Note: the PDK is modified. The flow below ran on IHP SG13G2 with a modified .lib file, in which the cells' delays, pin capacitances and power were randomly rescaled. The results are therefore not those of the original IHP SG13G2. The other PDK files (.lef, .gds, wire RC) are unchanged.

**src/rtl/fifo_access_ctrl.sv**
```systemverilog
// fifo_access_ctrl: shared FIFO sequencer.
// Write side: round-robin arbiter for two producers onto the FIFO write port.
// Read side: pop one word per consumer request, hand it to bin2bcd with a
// start/done handshake, and keep the last converted word for the display mux.
module fifo_access_ctrl #(
    parameter int unsigned DATA_W  = 8,
    parameter int unsigned TIMEOUT = 64
) (
    input  logic              clk,
    input  logic              reset,
    input  logic              req0,
    input  logic              req1,
    input  logic [DATA_W-1:0] data0,
    input  logic [DATA_W-1:0] data1,
    output logic              gnt0,
    output logic              gnt1,
    input  logic              rd_req,
    input  logic              fifo_full,
    input  logic              fifo_empty,
    input  logic [DATA_W-1:0] fifo_rd_data,
    output logic              fifo_wr,
    output logic [DATA_W-1:0] fifo_wr_data,
    output logic              fifo_rd,
    output logic              cvt_start,
    output logic [DATA_W-1:0] cvt_bin,
    input  logic              cvt_done,
    output logic [DATA_W-1:0] disp_val,
    output logic              disp_valid,
    output logic              busy,
    output logic              rd_err
);

    localparam int unsigned CNT_W = $clog2(TIMEOUT);
    localparam logic [CNT_W-1:0] CNT_LAST = CNT_W'(TIMEOUT - 1);

    typedef enum logic [1:0] {
        S_IDLE,
        S_POP,
        S_CONV,
        S_WAIT
    } state_e;

    // Write arbiter state: 1 means requester 1 was granted most recently.
    logic last_q;
    logic last_d;
    logic pick0;

    // Read sequencer state and registered outputs.
    state_e            state_q;
    logic [CNT_W-1:0]  cnt_q;
    logic [DATA_W-1:0] hold_q;
    logic [DATA_W-1:0] disp_val_q;
    logic              disp_valid_q;
    logic              fifo_rd_q;
    logic              cvt_start_q;
    logic              busy_q;
    logic              rd_err_q;

    // Combinational round-robin grant; requester 0 wins a tie when 1 was last.
    always_comb begin
        fifo_wr      = !fifo_full && (req0 || req1);
        pick0        = req0 && (!req1 || last_q);
        gnt0         = fifo_wr && pick0;
        gnt1         = fifo_wr && !pick0;
        fifo_wr_data = '0;
        if (gnt0) begin
            fifo_wr_data = data0;
        end else if (gnt1) begin
            fifo_wr_data = data1;
        end
        last_d = last_q;
        if (gnt0) begin
            last_d = 1'b0;
        end else if (gnt1) begin
            last_d = 1'b1;
        end
    end

    // Last-grant pointer; frozen while full because no grant is issued.
    always_ff @(posedge clk or posedge reset) begin
        if (reset) begin
            last_q <= 1'b1;
        end else begin
            last_q <= last_d;
        end
    end

    // Read sequencer: IDLE -> POP -> CONV -> WAIT -> IDLE, with registered outputs.
    always_ff @(posedge clk or posedge reset) begin
        if (reset) begin
            state_q      <= S_IDLE;
            cnt_q        <= '0;
            hold_q       <= '0;
            disp_val_q   <= '0;
            disp_valid_q <= 1'b0;
            fifo_rd_q    <= 1'b0;
            cvt_start_q  <= 1'b0;
            busy_q       <= 1'b0;
            rd_err_q     <= 1'b0;
        end else begin
            fifo_rd_q   <= 1'b0;
            cvt_start_q <= 1'b0;
            rd_err_q    <= 1'b0;
            case (state_q)
                S_IDLE: begin
                    if (rd_req) begin
                        if (fifo_empty) begin
                            rd_err_q <= 1'b1;
                        end else begin
                            hold_q    <= fifo_rd_data;
                            fifo_rd_q <= 1'b1;
                            busy_q    <= 1'b1;
                            state_q   <= S_POP;
                        end
                    end
                end
                S_POP: begin
                    cvt_start_q <= 1'b1;
                    state_q     <= S_CONV;
                end
                S_CONV: begin
                    cnt_q   <= '0;
                    state_q <= S_WAIT;
                end
                S_WAIT: begin
                    if (cvt_done) begin
                        disp_val_q   <= hold_q;
                        disp_valid_q <= 1'b1;
                        busy_q       <= 1'b0;
                        state_q      <= S_IDLE;
                    end else if (cnt_q == CNT_LAST) begin
                        rd_err_q <= 1'b1;
                        busy_q   <= 1'b0;
                        state_q  <= S_IDLE;
                    end else begin
                        cnt_q <= cnt_q + 1'b1;
                    end
                end
                default: begin
                    busy_q  <= 1'b0;
                    state_q <= S_IDLE;
                end
            endcase
            if (rd_req && (state_q != S_IDLE)) begin
                rd_err_q <= 1'b1;
            end
        end
    end

    assign fifo_rd    = fifo_rd_q;
    assign cvt_start  = cvt_start_q;
    assign cvt_bin    = hold_q;
    assign disp_val   = disp_val_q;
    assign disp_valid = disp_valid_q;
    assign busy       = busy_q;
    assign rd_err     = rd_err_q;

endmodule

```
**config.mk**
```make
export PLATFORM = ihp-sg13g2
export DESIGN_NAME = fifo_access_ctrl
export DESIGN_NICKNAME = d
export VERILOG_FILES = /design/src/rtl/fifo_access_ctrl.sv
export SDC_FILE = /design/constraint.sdc
export NUM_CORES = 1
export LEC_CHECK = 0
export BUFFER_PORTS_ARGS = -buffer_cell sg13g2_buf_2
export CORE_UTILIZATION = 44
export DETAILED_ROUTE_END_ITERATION = 10
export LIB_FILES = /design/modified/sg13g2_stdcell_typ_1p20V_25C.lib
export PLACE_DENSITY = 0.84
export SLEW_MARGIN = 20
export SYNTH_ARGS = -nofsm -noshare
export SYNTH_HDL_FRONTEND = slang
export SYNTH_SLANG_ARGS = --single-unit
```
**constraint.sdc**
```tcl
create_clock -name clk -period 0.8 [get_ports clk]
set_clock_uncertainty 0.05 [all_clocks]
set_input_delay 0.08 -clock clk [delete_from_list [all_inputs] [get_ports clk]]
set_output_delay 0.08 -clock clk [all_outputs]
set_load 0.03 [all_outputs]
```
**ihp-sg13g2_excerpts/config.mk**
```make
# From ihp-sg13g2/config.mk (excerpt)
# A value set with ?= is a default, which the design's own settings replace.
export DONT_USE_CELLS += \
sg13g2_lgcp_1 \
sg13g2_sighold \
sg13g2_slgcp_1 \
sg13g2_dfrbp_2
export CORE_MARGIN ?= 17.5
export PLACE_DENSITY ?= 0.65
export MIN_ROUTING_LAYER    ?= Metal2
export MAX_ROUTING_LAYER    ?= Metal5
```
**ihp-sg13g2_excerpts/tech.lef**
```lef
# From ihp-sg13g2/lef/sg13g2_tech.lef (excerpt)
LAYER Metal2
  TYPE ROUTING ;
  DIRECTION VERTICAL ;
  PITCH 0.48 ;
  WIDTH 0.20 ;
END Metal2
LAYER Metal3
  TYPE ROUTING ;
  DIRECTION HORIZONTAL ;
  PITCH 0.42 ;
  WIDTH 0.20 ;
END Metal3
LAYER Metal4
  TYPE ROUTING ;
  DIRECTION VERTICAL ;
  PITCH 0.48 ;
  WIDTH 0.20 ;
END Metal4
LAYER Metal5
  TYPE ROUTING ;
  DIRECTION HORIZONTAL ;
  PITCH 0.42 ;
  WIDTH 0.20 ;
END Metal5
# From ihp-sg13g2/lef/sg13g2_stdcell.lef (excerpt)
SITE CoreSite
  CLASS CORE ;
  SIZE 0.48 BY 3.78 ;
END CoreSite
```
**ihp-sg13g2_excerpts/setRC.tcl**
```tcl
# From ihp-sg13g2/setRC.tcl (excerpt)
# kohm/um and pF/um, for estimates until the routed wires are extracted.
set_layer_rc -layer Metal2 -resistance 2.53519E-03 -capacitance 1.69121E-04
set_layer_rc -layer Metal3 -resistance 1.54329E-03 -capacitance 1.82832E-04
set_layer_rc -layer Metal4 -resistance 6.31424E-04 -capacitance 1.66454E-04
set_layer_rc -layer Metal5 -resistance 6.84051E-04 -capacitance 8.57431E-05
set_wire_rc -signal -resistance 2.07259E-03 -capacitance 1.73072E-04
set_wire_rc -clock -resistance 2.48603E-03 -capacitance 1.44812E-04
```
**ihp-sg13g2_excerpts/modified/cells.lib**
```liberty
/* modified .lib: these are not the original PDK's values */
/* An excerpt, not the whole library; the values are the modified ones that the flow read. It holds,
   for a selection of cell families, the type with the most total area after synthesis of run 1. It
   also covers part of the worst setup path after synthesis of run 1. Some of that path's arcs have
   their delay table, with only the index points near the path's slews and loads. The other tables
   are samples, cut to their first index points. Everything else is left out. */
/* /design/modified/sg13g2_stdcell_typ_1p20V_25C.lib (modified) */
library (sg13g2_stdcell_typ_1p20V_25C) {
  delay_model : table_lookup;
  capacitive_load_unit (1,pf);
  leakage_power_unit : "1pW";
  time_unit : "1ns";
  voltage_unit : "1V";
  nom_voltage : 1.2;
  power_lut_template (POWER_7x7ds1) {
    variable_1 : input_transition_time;
    variable_2 : total_output_net_capacitance;
  }
  lu_table_template (TIMING_DELAY_7x7ds1) {
    variable_1 : input_net_transition;
    variable_2 : total_output_net_capacitance;
  }
  power_lut_template (passive_POWER_7x1ds1) {
    variable_1 : input_transition_time;
  }
  cell (sg13g2_a21oi_1) {
    area : 9.072;
    cell_leakage_power : 106.464;
    pin (Y) {
      direction : "output";
      function : "!((A1*A2)+B1)";
      max_capacitance : 0.3;
      timing () {
        related_pin : "A1";
        timing_sense : negative_unate;
        timing_type : combinational;
        cell_rise (TIMING_DELAY_7x7ds1) {
          index_1 ("0.0186, 0.0966, 0.174");
          index_2 ("0.001, 0.0234");
          values ( \
            "0.0318989, 0.121518", \
            "0.0494005, 0.14359", \
            "0.0589809, 0.162147" \
          );
        }
      }
    }
    pin (A1) {
      direction : "input";
      capacitance : 0.00328517;
    }
    pin (A2) {
      direction : "input";
      capacitance : 0.00332394;
    }
    pin (B1) {
      direction : "input";
      capacitance : 0.00313734;
    }
  }
  cell (sg13g2_and4_1) {
    area : 14.5152;
    cell_leakage_power : 171.657;
    pin (X) {
      direction : "output";
      function : "(A*B*C*D)";
      max_capacitance : 0.3;
      timing () {
        related_pin : "A";
        timing_sense : positive_unate;
        timing_type : combinational;
        cell_rise (TIMING_DELAY_7x7ds1) {
          index_1 ("0.0186, 0.0966");
          index_2 ("0.001, 0.0234, 0.039");
          values ( \
            "0.0762346, 0.131755, 0.162286", \
            "0.0963862, 0.152367, 0.182843" \
          );
        }
      }
    }
    pin (A) {
      direction : "input";
      capacitance : 0.00189582;
    }
    pin (B) {
      direction : "input";
      capacitance : 0.00199663;
    }
    pin (C) {
      direction : "input";
      capacitance : 0.00199295;
    }
    pin (D) {
      direction : "input";
      capacitance : 0.00199932;
    }
  }
  cell (sg13g2_buf_1) {
    area : 7.2576;
    pin (X) {
      direction : "output";
      function : "A";
      max_capacitance : 0.3;
      timing () {
        related_pin : "A";
        timing_sense : positive_unate;
        timing_type : combinational;
        cell_fall (TIMING_DELAY_7x7ds1) {
          index_1 ("0.0186, 0.0966, 0.174");
          index_2 ("0.0234, 0.039");
          values ( \
            "0.0625768, 0.0828089", \
            "0.0824389, 0.102709", \
            "0.0948091, 0.115143" \
          );
        }
      }
    }
    pin (A) {
      direction : "input";
      capacitance : 0.00239919;
    }
  }
  cell (sg13g2_buf_4) {
    area : 14.5152;
    cell_leakage_power : 283.377;
    pin (X) {
      direction : "output";
      function : "A";
      max_capacitance : 1.2;
    }
    pin (A) {
      direction : "input";
      capacitance : 0.00392428;
    }
  }
  cell (sg13g2_dfrbpq_1) {
    area : 48.9888;
    cell_leakage_power : 694.302;
    pin (Q) {
      direction : "output";
      function : "IQ";
      max_capacitance : 0.3;
      timing () {
        related_pin : "CLK";
        timing_sense : non_unate;
        timing_type : rising_edge;
        cell_rise (TIMING_DELAY_7x7ds1) {
          index_1 ("0.0186, 0.0966");
          index_2 ("0.001, 0.0234, 0.039");
          values ( \
            "0.0875347, 0.124071, 0.148328", \
            "0.108574, 0.145433, 0.169755" \
          );
        }
      }
    }
    pin (CLK) {
      direction : "input";
      capacitance : 0.00243732;
      internal_power () {
        rise_power (passive_POWER_7x1ds1) {
          index_1 ("0.0186, 0.0966");
          values ( \
            "0.00706995, 0.00682272" \
          );
        }
      }
    }
    pin (D) {
      direction : "input";
      capacitance : 0.00124927;
    }
    pin (RESET_B) {
      direction : "input";
      capacitance : 0.00447626;
    }
    ff (IQ,IQN) {
      clear : "RESET_B'";
      clocked_on : "CLK";
      next_state : "D";
    }
  }
  cell (sg13g2_inv_1) {
    area : 5.4432;
    cell_leakage_power : 57.9629;
    pin (Y) {
      direction : "output";
      function : "!(A)";
      max_capacitance : 0.3;
      timing () {
        related_pin : "A";
        timing_sense : negative_unate;
        timing_type : combinational;
        cell_rise (TIMING_DELAY_7x7ds1) {
          index_1 ("0.0186, 0.0966");
          index_2 ("0.001, 0.0234, 0.039");
          values ( \
            "0.0178913, 0.0738603, 0.111479", \
            "0.0346551, 0.11082, 0.149938" \
          );
        }
      }
    }
    pin (A) {
      direction : "input";
      capacitance : 0.00237998;
    }
  }
  cell (sg13g2_mux2_1) {
    area : 18.144;
    cell_leakage_power : 310.387;
    pin (X) {
      direction : "output";
      function : "(!S*A0)+(S*A1)";
      max_capacitance : 0.3;
      timing () {
        related_pin : "A0";
        timing_sense : positive_unate;
        timing_type : combinational;
        cell_rise (TIMING_DELAY_7x7ds1) {
          index_1 ("0.0186, 0.0966, 0.174");
          index_2 ("0.001, 0.0234");
          values ( \
            "0.0528785, 0.100146", \
            "0.0766482, 0.124138", \
            "0.0928234, 0.140911" \
          );
        }
      }
      internal_power () {
        related_pin : "S";
        rise_power (POWER_7x7ds1) {
          index_1 ("0.0186, 0.0966, 0.174");
          index_2 ("0.001, 0.0234");
          values ( \
            "0.00735218, 0.00766047", \
            "0.0072782, 0.00757085", \
            "0.00725293, 0.00748823" \
          );
        }
      }
    }
    pin (A0) {
      direction : "input";
      capacitance : 0.0025303;
    }
    pin (A1) {
      direction : "input";
      capacitance : 0.002625;
    }
    pin (S) {
      direction : "input";
      capacitance : 0.00459578;
    }
  }
  cell (sg13g2_nand2b_1) {
    area : 9.072;
    pin (Y) {
      direction : "output";
      function : "!(!A_N*B)";
      max_capacitance : 0.3;
      timing () {
        related_pin : "A_N";
        timing_sense : positive_unate;
        timing_type : combinational;
        cell_rise (TIMING_DELAY_7x7ds1) {
          index_1 ("0.0186, 0.0966, 0.174");
          index_2 ("0.001, 0.0234, 0.039");
          values ( \
            "0.0296912, 0.0670109, 0.0918179", \
            "0.0487014, 0.0863464, 0.11126", \
            "0.0606907, 0.0986801, 0.123554" \
          );
        }
      }
    }
    pin (A_N) {
      direction : "input";
      capacitance : 0.00197312;
    }
    pin (B) {
      direction : "input";
      capacitance : 0.00266233;
    }
  }
  cell (sg13g2_nand3_1) {
    area : 9.072;
    cell_leakage_power : 64.5168;
    pin (Y) {
      direction : "output";
      function : "!(A*B*C)";
      max_capacitance : 0.3;
    }
    pin (A) {
      direction : "input";
      capacitance : 0.0025342;
    }
    pin (B) {
      direction : "input";
      capacitance : 0.00264835;
    }
    pin (C) {
      direction : "input";
      capacitance : 0.00262167;
    }
  }
  cell (sg13g2_nand3b_1) {
    area : 12.7008;
    pin (Y) {
      direction : "output";
      function : "!(!A_N*B*C)";
      max_capacitance : 0.3;
      timing () {
        related_pin : "C";
        timing_sense : negative_unate;
        timing_type : combinational;
        cell_fall (TIMING_DELAY_7x7ds1) {
          index_1 ("0.0186, 0.0966");
          index_2 ("0.001, 0.0234, 0.039");
          values ( \
            "0.0343338, 0.111897, 0.16503", \
            "0.0485764, 0.129362, 0.18278" \
          );
        }
      }
    }
    pin (A_N) {
      direction : "input";
      capacitance : 0.00195585;
    }
    pin (B) {
      direction : "input";
      capacitance : 0.00261632;
    }
    pin (C) {
      direction : "input";
      capacitance : 0.00263106;
    }
  }
  cell (sg13g2_nor2_1) {
    area : 7.2576;
    cell_leakage_power : 68.8265;
    pin (Y) {
      direction : "output";
      function : "!(A+B)";
      max_capacitance : 0.3;
      timing () {
        related_pin : "A";
        timing_sense : negative_unate;
        timing_type : combinational;
        cell_rise (TIMING_DELAY_7x7ds1) {
          index_1 ("0.0186, 0.0966, 0.174");
          index_2 ("0.001, 0.0234");
          values ( \
            "0.0293635, 0.121042", \
            "0.0459274, 0.142828", \
            "0.0549276, 0.161837" \
          );
        }
      }
    }
    pin (A) {
      direction : "input";
      capacitance : 0.00328393;
    }
    pin (B) {
      direction : "input";
      capacitance : 0.00315258;
    }
  }
  cell (sg13g2_o21ai_1) {
    area : 9.072;
    cell_leakage_power : 143.103;
    pin (Y) {
      direction : "output";
      function : "!((A1+A2)*B1)";
      max_capacitance : 0.3;
      timing () {
        related_pin : "A2";
        timing_sense : negative_unate;
        timing_type : combinational;
        cell_rise (TIMING_DELAY_7x7ds1) {
          index_1 ("0.0186, 0.0966");
          index_2 ("0.0234, 0.039, 0.0648");
          values ( \
            "0.134146, 0.200716, 0.310687", \
            "0.156235, 0.223024, 0.333068" \
          );
        }
      }
      internal_power () {
        related_pin : "B1";
        rise_power (POWER_7x7ds1) {
          index_1 ("0.0186, 0.0966");
          index_2 ("0.001, 0.0234");
          values ( \
            "0.00141543, 0.00184466", \
            "0.00128725, 0.0016474" \
          );
        }
      }
    }
    pin (A1) {
      direction : "input";
      capacitance : 0.00333783;
    }
    pin (A2) {
      direction : "input";
      capacitance : 0.00330719;
    }
    pin (B1) {
      direction : "input";
      capacitance : 0.00317753;
    }
  }
  cell (sg13g2_or2_1) {
    area : 9.072;
    cell_leakage_power : 144.768;
    pin (X) {
      direction : "output";
      function : "(A+B)";
      max_capacitance : 0.3;
      timing () {
        related_pin : "A";
        timing_sense : positive_unate;
        timing_type : combinational;
        cell_rise (TIMING_DELAY_7x7ds1) {
          index_1 ("0.0186, 0.0966");
          index_2 ("0.001, 0.0234, 0.039");
          values ( \
            "0.0332564, 0.0721812, 0.0978067", \
            "0.0551829, 0.0944165, 0.120073" \
          );
        }
      }
    }
    pin (A) {
      direction : "input";
      capacitance : 0.00224656;
    }
    pin (B) {
      direction : "input";
      capacitance : 0.00209038;
    }
  }
}
```
# results with the modified .lib
The excerpt's cells in the synthesized netlist of run 1
Instances and area
  dfrbpq_1: number 30, total area 1469.7 sq um
  mux2_1: number 16, total area 290.3 sq um
  o21ai_1: number 12, total area 108.9 sq um
  nand3_1: number 11, total area 99.8 sq um
  inv_1: number 17, total area 92.5 sq um
  a21oi_1: number 6, total area 54.4 sq um
  nand3b_1: number 3, total area 38.1 sq um
  nand2b_1: number 4, total area 36.3 sq um
  nor2_1: number 5, total area 36.3 sq um
  and4_1: number 2, total area 29.0 sq um
  buf_4: number 2, total area 29.0 sq um
  or2_1: number 2, total area 18.1 sq um
  buf_1: number 1, total area 7.3 sq um
  types not in the excerpt (14): number 23, total area 261.2 sq um
  total: number 134, total area 2571.0 sq um

Slew, load and delay along the worst setup path after synthesis of run 1
No wires, ideal clock.
Start of the path
  path type: register to output
  clock arrival at the launching flip-flop: 0.0000 ns
Arcs
  dfrbpq_1: arc CLK -> Q, edge in and out rise -> rise, input transition 0.0000 ns, fanout 3, output load 0.0080 pF, cell delay 0.0939 ns, output arrival 0.0939 ns
  nand2b_1: arc A_N -> Y, edge in and out rise -> rise, input transition 0.0246 ns, fanout 1, output load 0.0027 pF, cell delay 0.0341 ns, output arrival 0.1280 ns
  nand3b_1: arc C -> Y, edge in and out rise -> fall, input transition 0.0137 ns, fanout 1, output load 0.0024 pF, cell delay 0.0382 ns, output arrival 0.1661 ns
  buf_1: arc A -> X, edge in and out fall -> fall, input transition 0.0271 ns, fanout 9, output load 0.0273 pF, cell delay 0.0698 ns, output arrival 0.2359 ns
  o21ai_1: arc A2 -> Y, edge in and out fall -> rise, input transition 0.0531 ns, fanout 1, output load 0.0300 pF, cell delay 0.1721 ns, output arrival 0.4081 ns
At the end point
  arrival: 0.4081 ns
  required time: 0.6700 ns
  setup slack: 0.2619 ns

# results with the modified .lib
==> impl_metrics.toml, run 1 <==
[final_layout]
antenna_cells_inserted = 0
layout.cells.most_common = "buf_2"
finish.net_count = 248
fillCellCount = 281
area_growth_pct = 28.9
fin_util_pct = 60.9
mostFrequentLayoutCells = "buf_2 (63), dfrbpq_1 (30), inv_1 (17), mux2_1 (16), buf_1 (14)"
final_layout_size_suffix_gt1_share_pct = 35.6

[routing]
wl_per_cell_um = 24.8
remaining_drc_errors = 0
final_antenna_net_count = 0
number_of_vias_after_detailed_routing = 1188
final_wl_um = 5350
via_per_inst = 5.50
initial_drc_count = 93
firstDrtPassIters = 4

[status]
run_status = "completed"

[sta]
period_needed_ns = 0.678
fmax_mhz = 1480
finalHoldViolations = 0
whs_ns = 0.0174
slew-limit-headroom_pct = 94.8
fanout_violations = 0
slew_viol_final = 0
final-setup-viol-count = 0
post-route-period-util_pct = 84.7
setup_tns_final_ns = 0
worst-slew-pin-transition_ns = 0.129
setup_slack_ns = 0.122
setup_repair_after_global_routing_missed_its_margin = "false"

[placement]
preCtsSetupSlack_ns = 0.191
numPortBuffers = 63
hpwl_um = 4420
routability_driven_placement_congestion_ratio = 0.510

[clock_network]
postCtsSetupRepairBufs = 0
cts-htree-levels = 3
cts_buffer_depth = 2
clkLatencyLatePin_ns = 0.12
hold_buffers = 0
numCtsBuffers = 9
cts_resized = 0
ctsRootBufferMaster = "buf_4"
cts_tree = "built"
clock_sinks = 30
clk_pin_slew_worst_paths_ns = 0.02

[global_routing]
first_global_vias = 1232
maximum_number_of_pins_on_one_net_before_global_route_repair = 9
initial_antenna_violation_count = 0
groute.usage.overall_pct = 6.18
first_pass_grt_wire_length_um = 8220
grt_remaining_overflow = 0

[logic_synthesis]
post_synth_instance_area_sq_mm = 0.00257
synth_cells = 134
yosys.area.top_type = "dfrbpq_1"
synthDistinctLibCells = 27
syn_nets = 166
synth_largest_type_area_fraction_pct = 57.2
synth_seq_cells = 30
synth_top_cells_by_area = "dfrbpq_1 (57%), mux2_1 (11%), o21ai_1 (4.2%)"
syn_avg_cell_area_sq_um = 19.2
ys_warn_count = 1
sequential_cell_area_fraction_in_the_yosys_report_pct = 57.2
synth_ff_type = "dfrbpq_1"

[worst_setup_path]
required_ns = 0.67
startpoint_type_of_the_worst_setup_path = "register"
critical_path_class = "reg -> out"
worst-r2r-setup-slack_ns = 0.19
timing.rr.end = "cvt_bin[7]"
r2r_cells = 4
cp-end-kind = "primary output"
critical_path_peak_fanout = 6
r2r_start = "state_q[0]"
critPathArrivalTime_ns = 0.55

[power_and_ir_drop]
max-vdd-ir-drop_uv = 9620
power.static_leakage_nw = 176
power.density_cell_area_mw_per_mm2 = 1250

[die]
die_h_um = 111
initial_core_util_pct = 47.2
die_width_um = 111
io_pins = 64
nWellTaps = 0
die_footprint_sq_mm = 0.0124
site_rows = 19
core-area_sq_mm = 0.00545

[min_path]
whs_endpoint = "rd_err"
worst_hold_path.num_cells = 3
min_from = "rd_req"
min-delay-path-class = "in -> reg"

[job]
drv.max_cap_violation_count = 0
-- cells in the mapped netlist (all sizes together) (4+ instances only) --
cell / number
a21oi: 6
buf: 4
dfrbpq: 30
inv: 17
mux2: 16
nand2: 4
nand2b: 4
nand3: 11
nor2: 6
o21ai: 12
-- kinds of logic (layout without fill, tap and decap cells) --
logic type      Yosys count  count (layout)  share of synthesized area [%]
simple gates             45              45                           17.1
flops                    30              30                           57.2
compound gates           22              22                           8.47
buf+inv                  21             103                           5.93
mux                      16              16                           11.3
-- worst max-delay path, stage by stage (launching register included) --
cell and delay (ns):
dfrbpq_1 0.10, nand2b_1 0.04, nand3b_1 0.08, buf_1 0.08, o21ai_1 0.06, buf_2 0.07
-- registers in the layout, indices dropped and copies added, names as in the netlist --
register,flops
busy,1
state_q,2
cvt_bin,8
cnt_q,6
last_q,1
disp_val,8
fifo_rd,1
disp_valid,1
cvt_start,1
rd_err,1
-- where the power goes --
part / switching, mW / total [mW] / internal, mW
Clock: 0.321 / 0.682 / 0.361
Combinational: 0.862 / 1.43 / 0.568
Sequential: 0.255 / 2.05 / 1.79
-- through the flow --
stage | power, mW | instances | area, sq um
2_1_floorplan | 2.98 | 134 | 2570
4_1_cts | 4.20 | 216 | 3310
5_1_grt | 4.40 | 216 | 3310
3_5_place_dp | 3.50 | 205 | 3170
3_3_place_gp | 3.46 | 205 | 3170
6_report | 4.16 | 216 | 3310
-- metal layers --
layer	up-vias	global-route usage [%]	wire, um
Metal1	648	-	-
Metal2	528	14.3	2590
Metal3	10	10.8	2700
Metal4	2	0	55
Metal5	-	0	5
-- worst max path at each step --
stage / startpoint / endpoint / cells after the start
2_1_floorplan: reset / busy / 1
3_3_place_gp: state_q[0] / cvt_bin[7] / 4
3_5_place_dp: state_q[0] / cvt_bin[4] / 4
4_1_cts: last_q / fifo_wr_data[5] / 5
5_1_grt: last_q / fifo_wr_data[2] / 5
6_report: last_q / fifo_wr_data[5] / 5
-- area by class of cell --
| class | count | area (sq um) | area share (%) |
|---|---|---|---|
| repair buffers | 75 | 659 | 19.9 |
| clock buffers | 11 | 145 | 4.38 |
| multi-input cells | 83 | 949 | 28.6 |
| flip-flops and latches | 30 | 1470 | 44.3 |
| inverters | 17 | 92.5 | 2.79 |
Power figures use the tool's default switching activity.
==> inputs of run 2 (changes only) <==
--- a/config.mk
+++ b/config.mk
@@ -6,10 +6,10 @@
 export NUM_CORES = 1
 export LEC_CHECK = 0
 export BUFFER_PORTS_ARGS = -buffer_cell sg13g2_buf_2
-export CORE_UTILIZATION = 44
+export CORE_UTILIZATION = 49
 export DETAILED_ROUTE_END_ITERATION = 10
 export LIB_FILES = /design/modified/sg13g2_stdcell_typ_1p20V_25C.lib
-export PLACE_DENSITY = 0.84
+export PLACE_DENSITY = 0.88
 export SLEW_MARGIN = 20
 export SYNTH_ARGS = -nofsm -noshare
 export SYNTH_HDL_FRONTEND = slang
# results with the modified .lib
==> impl_metrics.toml, run 2 (synthesized netlist as in run 1, its figures left out) <==
[die]
nWellTaps = 0
core-area_sq_mm = 0.00490
die_h_um = 107
initial_core_util_pct = 52.5
site_rows = 18
die_footprint_sq_mm = 0.0115
die_width_um = 107
io_pins = 64

[global_routing]
maximum_number_of_pins_on_one_net_before_global_route_repair = 9
first_global_vias = 1240
grt_remaining_overflow = 0
first_pass_grt_wire_length_um = 8280
groute.usage.overall_pct = 6.87
initial_antenna_violation_count = 0

[final_layout]
fillCellCount = 230
mostFrequentLayoutCells = "buf_2 (64), dfrbpq_1 (30), inv_1 (17), mux2_1 (16), buf_1 (14)"
area_growth_pct = 29.3
finish.net_count = 249
final_layout_size_suffix_gt1_share_pct = 35.9
fin_util_pct = 67.9
layout.cells.most_common = "buf_2"
antenna_cells_inserted = 0

[clock_network]
numCtsBuffers = 9
cts-htree-levels = 3
cts_tree = "built"
ctsRootBufferMaster = "buf_4"
clk_pin_slew_worst_paths_ns = 0.02
clkLatencyLatePin_ns = 0.11
cts_buffer_depth = 2
postCtsSetupRepairBufs = 0
clock_sinks = 30
hold_buffers = 0
cts_resized = 0

[routing]
wl_per_cell_um = 25.9
final_wl_um = 5630
final_antenna_net_count = 0
number_of_vias_after_detailed_routing = 1271
remaining_drc_errors = 0
initial_drc_count = 68
firstDrtPassIters = 5
via_per_inst = 5.86

[sta]
worst-slew-pin-transition_ns = 0.143
setup_repair_after_global_routing_missed_its_margin = "false"
fmax_mhz = 1490
fanout_violations = 0
setup_tns_final_ns = 0
finalHoldViolations = 0
period_needed_ns = 0.671
slew_viol_final = 0
final-setup-viol-count = 0
slew-limit-headroom_pct = 94.3
post-route-period-util_pct = 83.9

[worst_setup_path]
cp-end-kind = "primary output"
critical_path_class = "reg -> out"
required_ns = 0.67
startpoint_type_of_the_worst_setup_path = "register"
critical_path_peak_fanout = 8
critPathArrivalTime_ns = 0.54

[power_and_ir_drop]
power.density_cell_area_mw_per_mm2 = 1250
power_mw = 4.16
max-vdd-ir-drop_uv = 6810
power.static_leakage_nw = 137

[min_path]
min-delay-path-class = "in -> reg"

[job]
drv.max_cap_violation_count = 0

[placement]
numPortBuffers = 63
routability_driven_placement_congestion_ratio = 0.459
hpwl_um = 4730

[status]
run_status = "completed"
[run 2: cell types whose count changed in the layout (fill, tap and decap cells not counted), sizes merged]
cell	change
buf	+1
[run 2: path summary, 6_finish.rpt]
| path | startpoint | to | slack (ns) | depth (start not counted) |
|---|---|---|---|---|
| max | last_q | fifo_wr_data[1] | 0.13 | 5 |
| min | rd_req | rd_err | 0.03 | 3 |
| max reg2reg | state_q[1] | disp_val[3] | 0.23 | 4 |
| min reg2reg | disp_valid | disp_valid | 0.10 | 1 |
| max in group asynchronous | reset | disp_val[6] | 0.37 | 4 |
| min in group asynchronous | reset | cnt_q[3] | 0.14 | 2 |
[run 2: layout make-up]
class                           count  area, sq um  share of cell area, %
Timing Repair Buffer               76          668                   20.1
Multi-Input combinational cell     83          949                   28.5
Clock buffer                       11          145                   4.37
Sequential cell                    30         1470                   44.2
Inverter                           17         92.5                   2.78
[run 2: per-layer routing]
layer | vias up | track usage, % | wire length, um
Metal3 | 37 | 8.89 | 1950
Metal5 | - | 0 | 17
Metal2 | 573 | 19.8 | 3500
Metal1 | 657 | - | -
Metal4 | 4 | 0.213 | 165
[run 2: critical path, stage by stage, from the launching register on]
cell and delay, ns:
dfrbpq_1 0.11, nand2b_1 0.04, nand3b_1 0.06, buf_1 0.08, o21ai_1 0.07, buf_2 0.07
[run 2: metrics by stage]
stage,worst slack [ns],hold WS (ns),std cells,instance area [sq um]
2_1_floorplan,0.191,0.0865,134,2570
3_3_place_gp,0.249,0.100,206,3180
3_5_place_dp,0.227,0.100,206,3180
4_1_cts,0.123,0.0222,217,3320
5_1_grt,0.0735,0.0189,217,3320
6_report,0.129,0.0257,217,3320
[run 2: where the power goes]
part | internal, mW | switching [mW]
clock | 0.360 | 0.313
sequential | 1.79 | 0.256
combinational | 0.568 | 0.868
total | 2.72 | 1.44
==> inputs of run 3 (changes only) <==
--- a/config.mk
+++ b/config.mk
@@ -5,6 +5,7 @@
 export SDC_FILE = /design/constraint.sdc
 export NUM_CORES = 1
 export LEC_CHECK = 0
+export ABC_AREA = 1
 export BUFFER_PORTS_ARGS = -buffer_cell sg13g2_buf_2
 export CORE_UTILIZATION = 49
 export DETAILED_ROUTE_END_ITERATION = 10
# results with the modified .lib
==> impl_metrics.toml, run 3 <==
[die]
io_pins = 64
die_width_um = 108
core-area_sq_mm = 0.00490
site_rows = 18
die_footprint_sq_mm = 0.0116
initial_core_util_pct = 52.9
die_h_um = 108
nWellTaps = 0

[worst_setup_path]
critical_path_class = "reg -> out"
cp-end-kind = "primary output"
critPathArrivalTime_ns = 0.60
required_ns = 0.67
crit_buf_inv = 3
slowest_delay_ns = 0.10
crit_top_cell = "o21ai_1"
startpoint_type_of_the_worst_setup_path = "register"
crit_path_top_delay_cell = "o21ai_1"
cp_top_family = "buffers and inverters"
timing.critical_path.cells = "inv_1, o21ai_1, nand2_2, buf_1, o21ai_1, buf_2"
critical_path_peak_fanout = 6

[global_routing]
busiest_layer = "Metal2"
first_global_vias = 1346
first_pass_grt_wire_length_um = 8440
groute.usage.overall_pct = 6.94
globalRoutemetal4Util_pct = 0
globalRoutemetal2Util_pct = 17.6
use_metal3_pct = 11.0
maximum_number_of_pins_on_one_net_before_global_route_repair = 9
initial_antenna_violation_count = 0
grt_remaining_overflow = 0

[sta]
whs_ns = 0.00678
setup_tns_final_ns = 0
fmax_mhz = 1370
finalHoldViolations = 0
worst-slew-pin-transition_ns = 0.207
period_needed_ns = 0.728
setup_repair_after_global_routing_missed_its_margin = "false"
slew-limit-headroom_pct = 91.7
final-setup-viol-count = 0
fanout_violations = 0
slew_viol_final = 0
post-route-period-util_pct = 91.1

[clock_network]
ctsRootBufferMaster = "buf_4"
cts-htree-levels = 3
cts_tree = "built"
clock_sinks = 30
cts_buffer_depth = 2
clkLatencyLatePin_ns = 0.12
numCtsBuffers = 9
clk_pin_slew_worst_paths_ns = 0.02

[logic_synthesis]
synth_top_cells_by_area = "dfrbpq_1 (57%), nand2_1 (12%), o21ai_1 (11%)"
syn_avg_cell_area_sq_um = 15.2
syn_nets = 202
synth_largest_type_area_fraction_pct = 56.8
yosys.area.top_type = "dfrbpq_1"
post_synth_instance_area_sq_mm = 0.00259
synthDistinctLibCells = 21
synth_seq_cells = 30
synth_ff_type = "dfrbpq_1"
synth_cells = 170
sequential_cell_area_fraction_in_the_yosys_report_pct = 56.8
yosysMostFrequentCell = "nand2_1"
ys_warn_count = 1
synth_common_cells = "nand2_1 (43), o21ai_1 (32), dfrbpq_1 (30), inv_1 (28), nor2_1 (8)"

[routing]
number_of_vias_after_detailed_routing = 1368
route.metal3.wl_um = 2510
wl_metal4_um = 227
detail_route.wirelength.metal2_um = 2860
initial_drc_count = 63
via_per_inst = 5.34
final_antenna_net_count = 0
wl_per_cell_um = 21.9
firstDrtPassIters = 4
remaining_drc_errors = 0
final_wl_um = 5600

[final_layout]
final_layout_size_suffix_gt1_share_pct = 31.6
area_growth_pct = 32.5
finish.net_count = 288
antenna_cells_inserted = 0
layout.cells.most_common = "buf_2"
mostFrequentLayoutCells = "buf_2 (65), nand2_1 (43), o21ai_1 (32), dfrbpq_1 (30), inv_1 (28)"
fillCellCount = 247
final_cells = 256

[status]
run_status = "completed"

[job]
drv.max_cap_violation_count = 0

[min_path]
min-delay-path-class = "in -> reg"

[placement]
hpwl_um = 4510
routability_driven_placement_congestion_ratio = 0.594
numPortBuffers = 63
count_of_placed_standard_cells_including_taps = 240

[power_and_ir_drop]
power.static_leakage_nw = 124
max-vdd-ir-drop_uv = 7220
power.density_cell_area_mw_per_mm2 = 1210
[run 3: changes by cell type in the layout (fill, tap and decap cells not counted), moves of 3 or more]
| cell | change |
|---|---|
| o21ai_1 | +20 |
| nor2_1 | +3 |
| nand2_1 | +40 |
| dlygate4sd3_1 | +5 |
| nand3_1 | -7 |
| a221oi_1 | -3 |
| a21oi_1 | -5 |
| mux2_1 | -14 |
| buf_1 | -3 |
| inv_1 | +11 |
[run 3: power by group]
part	total [mW]	internal, mW	switching [mW]
clock	0.682	0.361	0.321
sequential	1.94	1.78	0.160
combinational	1.54	0.475	1.06
total	4.16	2.62	1.55
[run 3: worst paths after layout]
kind / from / end / slack [ns] / depth (start not counted)
min in group asynchronous: reset / cnt_q[2] / 0.10 / 2
setup reg to reg: cnt_q[0] / cnt_q[1] / 0.10 / 6
setup / recovery: last_q / fifo_wr_data[1] / 0.07 / 6
max in group asynchronous: reset / fifo_rd / 0.42 / 4
hold reg to reg: disp_valid / disp_valid / 0.10 / 1
hold / removal: fifo_rd_data[6] / cvt_bin[6] / 0.007 / 3
[run 3: tightest hold or removal path: stages]
cell and delay, ns:
buf_2 0.03, nand2_1 0.02, o21ai_1 0.02
[run 3: kinds of logic after synthesis]
family | count (synthesis) | share of synthesized area (%)
simple gates | 71 | 22.1
buf+inv | 34 | 8.13
mux | 2 | 1.40
compound gates | 33 | 11.6
flops | 30 | 56.8
[run 3: repair_timing]
| item | 4_1_cts | 5_1_grt |
|---|---|---|
| setup buffers | 0 | 0 |
| hold buffers | 1 | 4 |
| gates resized for setup | 0 | 0 |
| hold endpoints to repair | 1 | 4 |
[run 3: metal layers]
metal | share of wire, % | vias up
Metal5 | 0 | -
Metal4 | 4.1 | 0
Metal3 | 45 | 30
Metal2 | 51 | 605
Metal1 | - | 733
[run 3: area by class of cell]
class | count | area (sq um) | share of cell area (%)
inverters | 30 | 171 | 4.97
repair buffers | 79 | 737 | 21.5
clock buffers | 11 | 145 | 4.23
multi-input cells | 106 | 909 | 26.5
flip-flops and latches | 30 | 1470 | 42.8
[run 3: through the flow]
stage / util (%) / power [mW] / instance area, sq um / setup slack (ns)
6_report: 70.0 / 4.16 / 3430 / 0.0716
3_3_place_gp: 65.4 / 3.43 / 3200 / 0.148
4_1_cts: 68.7 / 4.18 / 3370 / 0.0666
3_5_place_dp: 65.4 / 3.48 / 3200 / 0.110
2_1_floorplan: - / 2.90 / 2590 / 0.113
5_1_grt: 70.0 / 4.45 / 3430 / 0.0223
